File: src/rtl/alarm_match_if.sv
// Signal bundle between the timekeeping/user-control side and the alarm controller.
// The master side drives time, alarm and user requests; the slave side returns alarm status.
interface alarm_match_if #(
    parameter int WIDTH = 13,
    parameter int SNZ_W = 2
);
    logic             tick;
    logic [WIDTH-1:0] time_now;
    logic [WIDTH-1:0] alarm_time;
    logic             alarm_en;
    logic             snooze;
    logic             stop;
    logic             eq;
    logic             ring;
    logic [1:0]       state;
    logic [SNZ_W-1:0] snooze_cnt;

    modport master (
        output tick, time_now, alarm_time, alarm_en, snooze, stop,
        input  eq, ring, state, snooze_cnt
    );

    modport slave (
        input  tick, time_now, alarm_time, alarm_en, snooze, stop,
        output eq, ring, state, snooze_cnt
    );
endinterface

File: src/rtl/alarm_match_ctrl.sv
// Alarm time comparator with first-match detection and a ring/snooze/timeout FSM.
//   state   | meaning
//   IDLE    | waiting for an armed first-cycle match
//   RINGING | buzzer on, counting ring ticks
//   SNOOZED | buzzer off, counting snooze ticks
module alarm_match_ctrl #(
    parameter int WIDTH        = 13,
    parameter int RING_TICKS   = 60,
    parameter int SNOOZE_TICKS = 300,
    parameter int MAX_SNOOZE   = 3,
    parameter int CNT_W        = 16
) (
    input logic         clk,
    input logic         rst_n,
    alarm_match_if.slave bus
);
    localparam int SNZ_W = (MAX_SNOOZE > 0) ? $clog2(MAX_SNOOZE + 1) : 1;
    localparam logic [CNT_W-1:0] RING_LAST   = CNT_W'(RING_TICKS - 1);
    localparam logic [CNT_W-1:0] SNOOZE_LAST = CNT_W'(SNOOZE_TICKS - 1);
    localparam logic [SNZ_W-1:0] SNZ_MAX     = SNZ_W'(MAX_SNOOZE);

    typedef enum logic [1:0] {
        IDLE    = 2'b00,
        RINGING = 2'b01,
        SNOOZED = 2'b10
    } state_t;

    state_t           state_q, state_d;
    logic [CNT_W-1:0] cnt_q, cnt_d;
    logic [SNZ_W-1:0] snz_q, snz_d;
    logic             eq_q;
    logic             cmp;
    logic             match_evt;
    logic             ring_o;

    assign cmp       = (bus.time_now == bus.alarm_time);
    assign match_evt = cmp & ~eq_q;

    always_ff @(posedge clk or negedge rst_n) begin
        if (!rst_n) begin
            state_q <= IDLE;
            cnt_q   <= '0;
            snz_q   <= '0;
            eq_q    <= 1'b0;
        end else begin
            state_q <= state_d;
            cnt_q   <= cnt_d;
            snz_q   <= snz_d;
            eq_q    <= cmp;
        end
    end

    // Any state change loads cnt with 0, so a coincident tick is dropped.
    always_comb begin
        state_d = state_q;
        cnt_d   = cnt_q;
        snz_d   = snz_q;
        case (state_q)
            IDLE: begin
                cnt_d = '0;
                if (bus.alarm_en && match_evt) begin
                    state_d = RINGING;
                    snz_d   = '0;
                end
            end
            RINGING: begin
                if (!bus.alarm_en || bus.stop) begin
                    state_d = IDLE;
                    cnt_d   = '0;
                end else if (bus.snooze && (snz_q < SNZ_MAX)) begin
                    state_d = SNOOZED;
                    cnt_d   = '0;
                    snz_d   = snz_q + SNZ_W'(1);
                end else if (bus.tick) begin
                    if (cnt_q == RING_LAST) begin
                        state_d = IDLE;
                        cnt_d   = '0;
                    end else begin
                        cnt_d = cnt_q + CNT_W'(1);
                    end
                end
            end
            SNOOZED: begin
                if (!bus.alarm_en || bus.stop) begin
                    state_d = IDLE;
                    cnt_d   = '0;
                end else if (bus.tick) begin
                    if (cnt_q == SNOOZE_LAST) begin
                        state_d = RINGING;
                        cnt_d   = '0;
                    end else begin
                        cnt_d = cnt_q + CNT_W'(1);
                    end
                end
            end
            default: begin
                state_d = IDLE;
                cnt_d   = '0;
            end
        endcase
    end

    always_comb begin
        ring_o = (state_q == RINGING);
    end

    assign bus.eq         = eq_q;
    assign bus.ring       = ring_o;
    assign bus.state      = state_q;
    assign bus.snooze_cnt = snz_q;
endmodule

File: src/flat_wrapper.sv
// flat-port wrapper written by rule: the top's interface ports become plain ports
module alarm_match_ctrl_flat 
#(
    parameter int WIDTH        = 13,
    parameter int RING_TICKS   = 60,
    parameter int SNOOZE_TICKS = 300,
    parameter int MAX_SNOOZE   = 3,
    parameter int CNT_W        = 16
)
  (clk, rst_n, bus_tick, bus_time_now, bus_alarm_time, bus_alarm_en, bus_snooze, bus_stop, bus_eq, bus_ring, bus_state, bus_snooze_cnt);
  alarm_match_if #(.WIDTH(WIDTH)) bus_i ();
  input logic clk;
  input logic rst_n;
  input wire logic [$bits(bus_i.tick)-1:0] bus_tick;
  input wire logic [$bits(bus_i.time_now)-1:0] bus_time_now;
  input wire logic [$bits(bus_i.alarm_time)-1:0] bus_alarm_time;
  input wire logic [$bits(bus_i.alarm_en)-1:0] bus_alarm_en;
  input wire logic [$bits(bus_i.snooze)-1:0] bus_snooze;
  input wire logic [$bits(bus_i.stop)-1:0] bus_stop;
  output wire logic [$bits(bus_i.eq)-1:0] bus_eq;
  output wire logic [$bits(bus_i.ring)-1:0] bus_ring;
  output wire logic [$bits(bus_i.state)-1:0] bus_state;
  output wire logic [$bits(bus_i.snooze_cnt)-1:0] bus_snooze_cnt;
  assign bus_i.tick = bus_tick;
  assign bus_i.time_now = bus_time_now;
  assign bus_i.alarm_time = bus_alarm_time;
  assign bus_i.alarm_en = bus_alarm_en;
  assign bus_i.snooze = bus_snooze;
  assign bus_i.stop = bus_stop;
  assign bus_eq = bus_i.eq;
  assign bus_ring = bus_i.ring;
  assign bus_state = bus_i.state;
  assign bus_snooze_cnt = bus_i.snooze_cnt;
  alarm_match_ctrl #(.WIDTH(WIDTH), .RING_TICKS(RING_TICKS), .SNOOZE_TICKS(SNOOZE_TICKS), .MAX_SNOOZE(MAX_SNOOZE), .CNT_W(CNT_W)) u_core (.clk(clk), .rst_n(rst_n), .bus(bus_i));
endmodule
File: config.mk
export PLATFORM = ihp-sg13g2
export DESIGN_NAME = alarm_match_ctrl_flat
export DESIGN_NICKNAME = d
export VERILOG_FILES = /design/src/rtl/alarm_match_if.sv /design/src/rtl/alarm_match_ctrl.sv /design/src/flat_wrapper.sv
export SDC_FILE = /design/constraint.sdc
export NUM_CORES = 1
export LEC_CHECK = 0
export ABC_AREA = 0
export BUFFER_PORTS_ARGS = -buffer_cell sg13g2_buf_4
export CELL_PAD_IN_SITES_DETAIL_PLACEMENT = 2
export CELL_PAD_IN_SITES_GLOBAL_PLACEMENT = 2
export CORE_MARGIN = 24
export CORE_UTILIZATION = 36
export CTS_CLUSTER_DIAMETER = 80
export DETAILED_ROUTE_END_ITERATION = 6
export GPL_TIMING_DRIVEN = 0
export PLACE_DENSITY = 0.92
export RECOVER_POWER = 50
export SLEW_MARGIN = 20
export SYNTH_ARGS = -nofsm -noshare
export SYNTH_HDL_FRONTEND = slang
export SYNTH_SLANG_ARGS = --single-unit
export TNS_END_PERCENT = 30
File: constraint.sdc
create_clock -name clk -period 3.4 [get_ports clk]
set_input_delay 0.68 -clock clk [delete_from_list [all_inputs] [get_ports clk]]
set_output_delay 0.68 -clock clk [all_outputs]
set_load 0.03 [all_outputs]
==> reports/metrics.cfg, run 1 <==
[logic_synthesis]
synth-seq-area-share_pct = 44.0
synth-seq-cells = 21
ys_types = 25
post-synth-top-area-cell = dfrbpq_1
syn_nets = 182
syn_inst = 150
ys.flop_type = dfrbpq_1
postSynthAreaPerCell_um2 = 15.6
synthesis.area_um2 = 2340
yosysWarnings = 1
synth_top_area_share_pct = 44.0
synth.area.top_cells = dfrbpq_1 (44%), xnor2_1 (9.3%), xor2_1 (6.2%)

[cts]
clk_pin_slew_ns = 0.05
cts_hold_buf = 0
post-cts-setup-buffers = 0
cts.sinks = 21
cts_tree = done
insertion_delay_ns = 0.19
cts_made_buffers = 5
cts_resized = 0
cts-root-buf = buf_4
cts_max_level = 2
clk_path_buf_depth = 2

[cells_and_area]
nNetsFinal = 232
drive_gt1_share_pct = 20.4
antenna_cells = 0
syn2layout_area_growth_pct = 27.7
layout_commonest_cell = buf_4
final_cell_mix = buf_4 (38), dfrbpq_1 (21), nand2_1 (18)

[global_routing]
grt_max_degree = 9
grtUsageTotal_pct = 6.01
grt_pass1_vias = 1404
antenna_found_initial = 0
grt.overflow.total = 0
grt_pass1_wl_um = 10500

[setup_path]
worstPathMaxFanout = 8
required_ns = 3.46
r2r_start = u_core.cnt_q[2]
cp.arrival_ns = 1.86
endpoint_kind = flop
cp-startpoint = bus_alarm_en
cp-start-kind = primary input
r2r_cells = 5
rrSetupSlack_ns = 1.90
criticalPathCategory = in2reg

[timing]
post-route-min-period_ns = 1.80
grt_setup_unrepaired = false
slew_headroom_pct = 83.9
finalHoldWorstSlack_ns = 0.346
finalCritPeriodShare_pct = 52.9
tightest_slew_ns = 0.405
setup_viol = 0
max_freq_ghz = 0.556
fin_setup_tns_ns = 0
hold_viol_final = 0
drv_fanout = 0
clock_skew_ns = 0.00495
slew_viol_final = 0

[floorplan]
start_util_pct = 38.6
dieHeight_um = 129
io_pins = 38
fp.coreArea_um2 = 6060
row_count = 20
die_area_um2 = 16500
tap_cells = 0
die_x_um = 129

[placed_design]
portBuffers = 37
place.gp.congestion = 0.565
dp_hpwl_um = 5310

[pwr]
p_leak_nw = 202
p_total_uw = 490
powerDensity_nw_per_um2 = 164
ir_worst_vdd_v = 0.00203

[hold_path]
hp-start = u_core.cnt_q[5]
hold_path.class = reg2reg
holdPathStages = 2

[drt]
vias = 1256
dr.pass1.iters = 4
wl_um = 6750
wl_metal2_um = 3680
dr_wl_metal3_um = 2960
drtIter0Drc = 75
wire_per_inst_um = 33.6
drcViolationCount = 0
via_per_inst = 6.25
final_antenna_net_count = 0
wl_metal4_um = 111

[run]
max_cap_violations = 0

[status]
status = finished clean

## logic make-up after synthesis
logic type	count (synthesis)	share of synthesized area, %
simple gates	76	29.7
buf+inv	7	1.79
xor+xnor	25	15.5
compound gates	21	8.92
flops	21	44.0
## cell type report
type,count,area [µm²]
Multi-Input combinational cell,122,1270
Fill cell,399,3080
Clock inverter,3,16.3
Sequential cell,21,1030
Clock buffer,5,72.6
Buffer,2,14.5
Timing Repair Buffer,43,559
Inverter,5,27.2
## sequential cells by signal (all words and copies together) (netlist names)
name                   cells
u_core.bus.eq              1
u_core.bus.snooze_cnt      2
u_core.bus.state           2
u_core.cnt_q              16
## metal layers
layer   vias to the layer above  global-route usage, %  part of all wire, %
Metal5                        -                      0                    0
Metal4                        0                 0.0860                  1.6
Metal3                       18                   9.39                   44
Metal2                      598                   15.2                   54
Metal1                      640                      -                    -
## worst paths after layout
kind                               endpoint
max                         u_core.cnt_q[1]
max reg2reg                u_core.cnt_q[15]
min reg2reg                 u_core.cnt_q[5]
min in group asynchronous   u_core.cnt_q[5]
max in group asynchronous   u_core.cnt_q[2]
min                         u_core.cnt_q[5]
## per-stage QoR
| step | worst slack (ns) | util (%) | cell area [µm²] | std cells |
|---|---|---|---|---|
| floorplan | 1.93 | - | 2340 | 150 |
| global placement | 1.63 | 47.4 | 2870 | 187 |
| detailed placement | 1.50 | 48.1 | 2920 | 193 |
| CTS | 1.63 | 49.6 | 3010 | 201 |
| global route | 1.52 | 49.3 | 2980 | 201 |
| finish | 1.60 | 49.3 | 2980 | 201 |
## Yosys cell counts (3+ instances only)
cell type	instances
a21oi_1	7
a22oi_1	3
and2_1	8
dfrbpq_1	21
inv_1	5
nand2_1	18
nand3_1	10
nand4_1	8
nor2_1	14
nor2b_1	3
nor4_1	3
o21ai_1	8
xnor2_1	15
xor2_1	10
## report_power, final
group | switching (mW) | internal, mW | total (mW)
Combinational | 0.0164 | 0.0241 | 0.0405
Clock | 0.0616 | 0.0569 | 0.119
Sequential | 0.0000571 | 0.331 | 0.331
## critical path, stage by stage
cell and delay (ns):
buf_4 0.07, nor2b_1 0.32, and2_1 0.19, a21oi_1 0.16, buf_1 0.15, buf_1 0.18
nor2_1 0.11
Power figures use the tool's default switching activity.
==> run 2: changes to the inputs <==
- CORE_UTILIZATION: 36 -> 30
- PLACE_DENSITY: 0.92 -> 0.82
- clock period: 3.4 -> 1.5 ns (I/O delays scaled with it)
==> run 2 against run 1 <==
Net effect: sequential share of layout area down 0.15 points; final area rose by 0.43%; flip-flop and latch count stayed put; combinational power increased by 120%; critical path depth unchanged; first-iteration DRC count decreased by 32%; power is 130% higher; clock-buffer cell count did not move; die area increased by 12%; clock power grew 120%; setup slack worse by 1.4 ns; critical endpoint is now u_core.cnt_q[13].
==> reports/metrics.cfg, run 2 (synthesized netlist as in run 1, its figures left out) <==
[timing]
grt_setup_unrepaired = false
clock_skew_ns = 0.00220
hold_viol_final = 0
post-route-min-period_ns = 1.32
max_freq_ghz = 0.760
fin_setup_tns_ns = 0
tightest_slew_ns = 0.346
drv_fanout = 0
finalCritPeriodShare_pct = 87.7
slew_headroom_pct = 86.2
finalHoldWorstSlack_ns = 0.351
slew_viol_final = 0
setup_viol = 0

[cells_and_area]
antenna_cells = 0
final_cell_mix = buf_4 (35), dfrbpq_1 (21), nand2_1 (18)
syn2layout_area_growth_pct = 28.3
largest_reg_flops = 16
drive_gt1_share_pct = 19.9
layout_commonest_cell = buf_4
nNetsFinal = 232
finish.cell_count_without_fillers = 201
fillers = 500
top_register = u_core.cnt_q

[pwr]
p_leak_nw = 278
ir_worst_vdd_v = 0.00205
powerDensity_nw_per_um2 = 369
p_total_mw = 1.11

[hold_path]
hold_path.class = reg2reg
holdPathStages = 2
hp-start = u_core.cnt_q[5]

[setup_path]
crit_path_max_incr_delay_ns = 0.26
criticalPathCategory = in2reg
crit_path_frequent_cell = buf_1
worstPathCellList = buf_4 > nor2b_1 > and2_1 > a21oi_1 > buf_1 > buf_1 > nor2_1
cp-startpoint = bus_alarm_en
cp-start-kind = primary input
r2r_start = u_core.bus.state[0]
crit_buf_inv = 3
cp.arrival_ns = 1.38
worstPathMaxFanout = 8
cp_top_family = simple AND/OR/NAND/NOR gates
r2r_cells = 6
endpoint_kind = flop
required_ns = 1.57
path_depth = 7
critPathSlowestCell = nor2b_1

[global_routing]
antenna_found_initial = 0
grtUsageTotal_pct = 4.89
grt_pass1_vias = 1322
grt_max_degree = 9
grt.overflow.total = 0
grt_pass1_wl_um = 9530

[floorplan]
dieHeight_um = 136
row_count = 22
start_util_pct = 32.0
tap_cells = 0
fp.coreArea_um2 = 7300
io_pins = 38
die_area_um2 = 18600
die_x_um = 136

[cts]
clk_path_buf_depth = 2
cts_max_level = 2
cts_tree = done
cts_made_buffers = 5
cts-root-buf = buf_4
clk_pin_slew_ns = 0.04
cts.sinks = 21
insertion_delay_ns = 0.20

[placed_design]
portBuffers = 37
dp_hpwl_um = 5170
place.gp.congestion = 0.570
dp.cells = 192

[drt]
wl_metal4_um = 72
dr_wl_metal3_um = 3010
final_antenna_net_count = 0
vias = 1196
wl_metal2_um = 3270
drtIter0Drc = 51
via_per_inst = 5.95
wl_um = 6360
drcViolationCount = 0
dr.pass1.iters = 5
wire_per_inst_um = 31.6

[status]
status = finished clean

[run]
max_cap_violations = 0

[run 2: cell count changes in the layout (fill, tap and decap cells not counted)]
cell,before,now
dlygate4sd2_1,1,2
buf_1,11,12
nor4_2,1,2
nor4_1,3,2
buf_4,38,35
buf_8,0,1
[run 2: area by class of cell]
type / count / area, µm² / area share [%]
Buffer: 2 / 14.5 / 0.484
Sequential cell: 21 / 1030 / 34.3
Clock buffer: 5 / 72.6 / 2.42
Timing Repair Buffer: 43 / 561 / 18.7
Clock inverter: 3 / 16.3 / 0.545
Inverter: 5 / 27.2 / 0.908
Multi-Input combinational cell: 122 / 1280 / 42.6
[run 2: path summary, 6_finish.rpt]
kind,end,slack [ns]
setup / recovery,u_core.cnt_q[13],0.18
hold / removal,u_core.cnt_q[5],0.35
setup reg to reg,u_core.cnt_q[13],0.20
hold reg to reg,u_core.cnt_q[5],0.35
max in group asynchronous,u_core.cnt_q[0],0.29
min in group asynchronous,u_core.cnt_q[7],0.66
[run 2: metal layers]
metal | share of wire [%] | GRT usage, % | up-vias
Metal1 | - | - | 642
Metal2 | 51 | 11.8 | 544
Metal3 | 47 | 8.15 | 10
Metal4 | 1.1 | 0 | 0
Metal5 | 0 | 0 | -
[run 2: what timing repair did]
item | CTS | global route
setup buffers | 0 | 1
hold buffers | 0 | 0
setup endpoints to repair | 0 | 9
resized for setup | 0 | 1
[run 2: power breakdown]
part           internal, mW  switching, mW
clock                 0.129          0.137
combinational        0.0538         0.0354
sequential            0.751       0.000141
[run 2: worst reg2reg max path: stages (launching register included)]
cell      delay, ns
dfrbpq_1       0.22
nor2b_1        0.22
and2_1         0.16
a21oi_1        0.16
buf_1          0.14
buf_1          0.17
nor2_1         0.10
[run 2: through the flow]
| step | instance area [µm²] | worst slack [ns] | utilization, % |
|---|---|---|---|
| after floorplan | 2340 | 0.264 | - |
| after global placement | 2870 | 0.0952 | 39.3 |
| after detailed placement | 2910 | -0.0209 | 39.8 |
| after CTS | 3000 | 0.0368 | 41.1 |
| after global routing | 3000 | 0.0810 | 41.0 |
| final | 3000 | 0.184 | 41.0 |
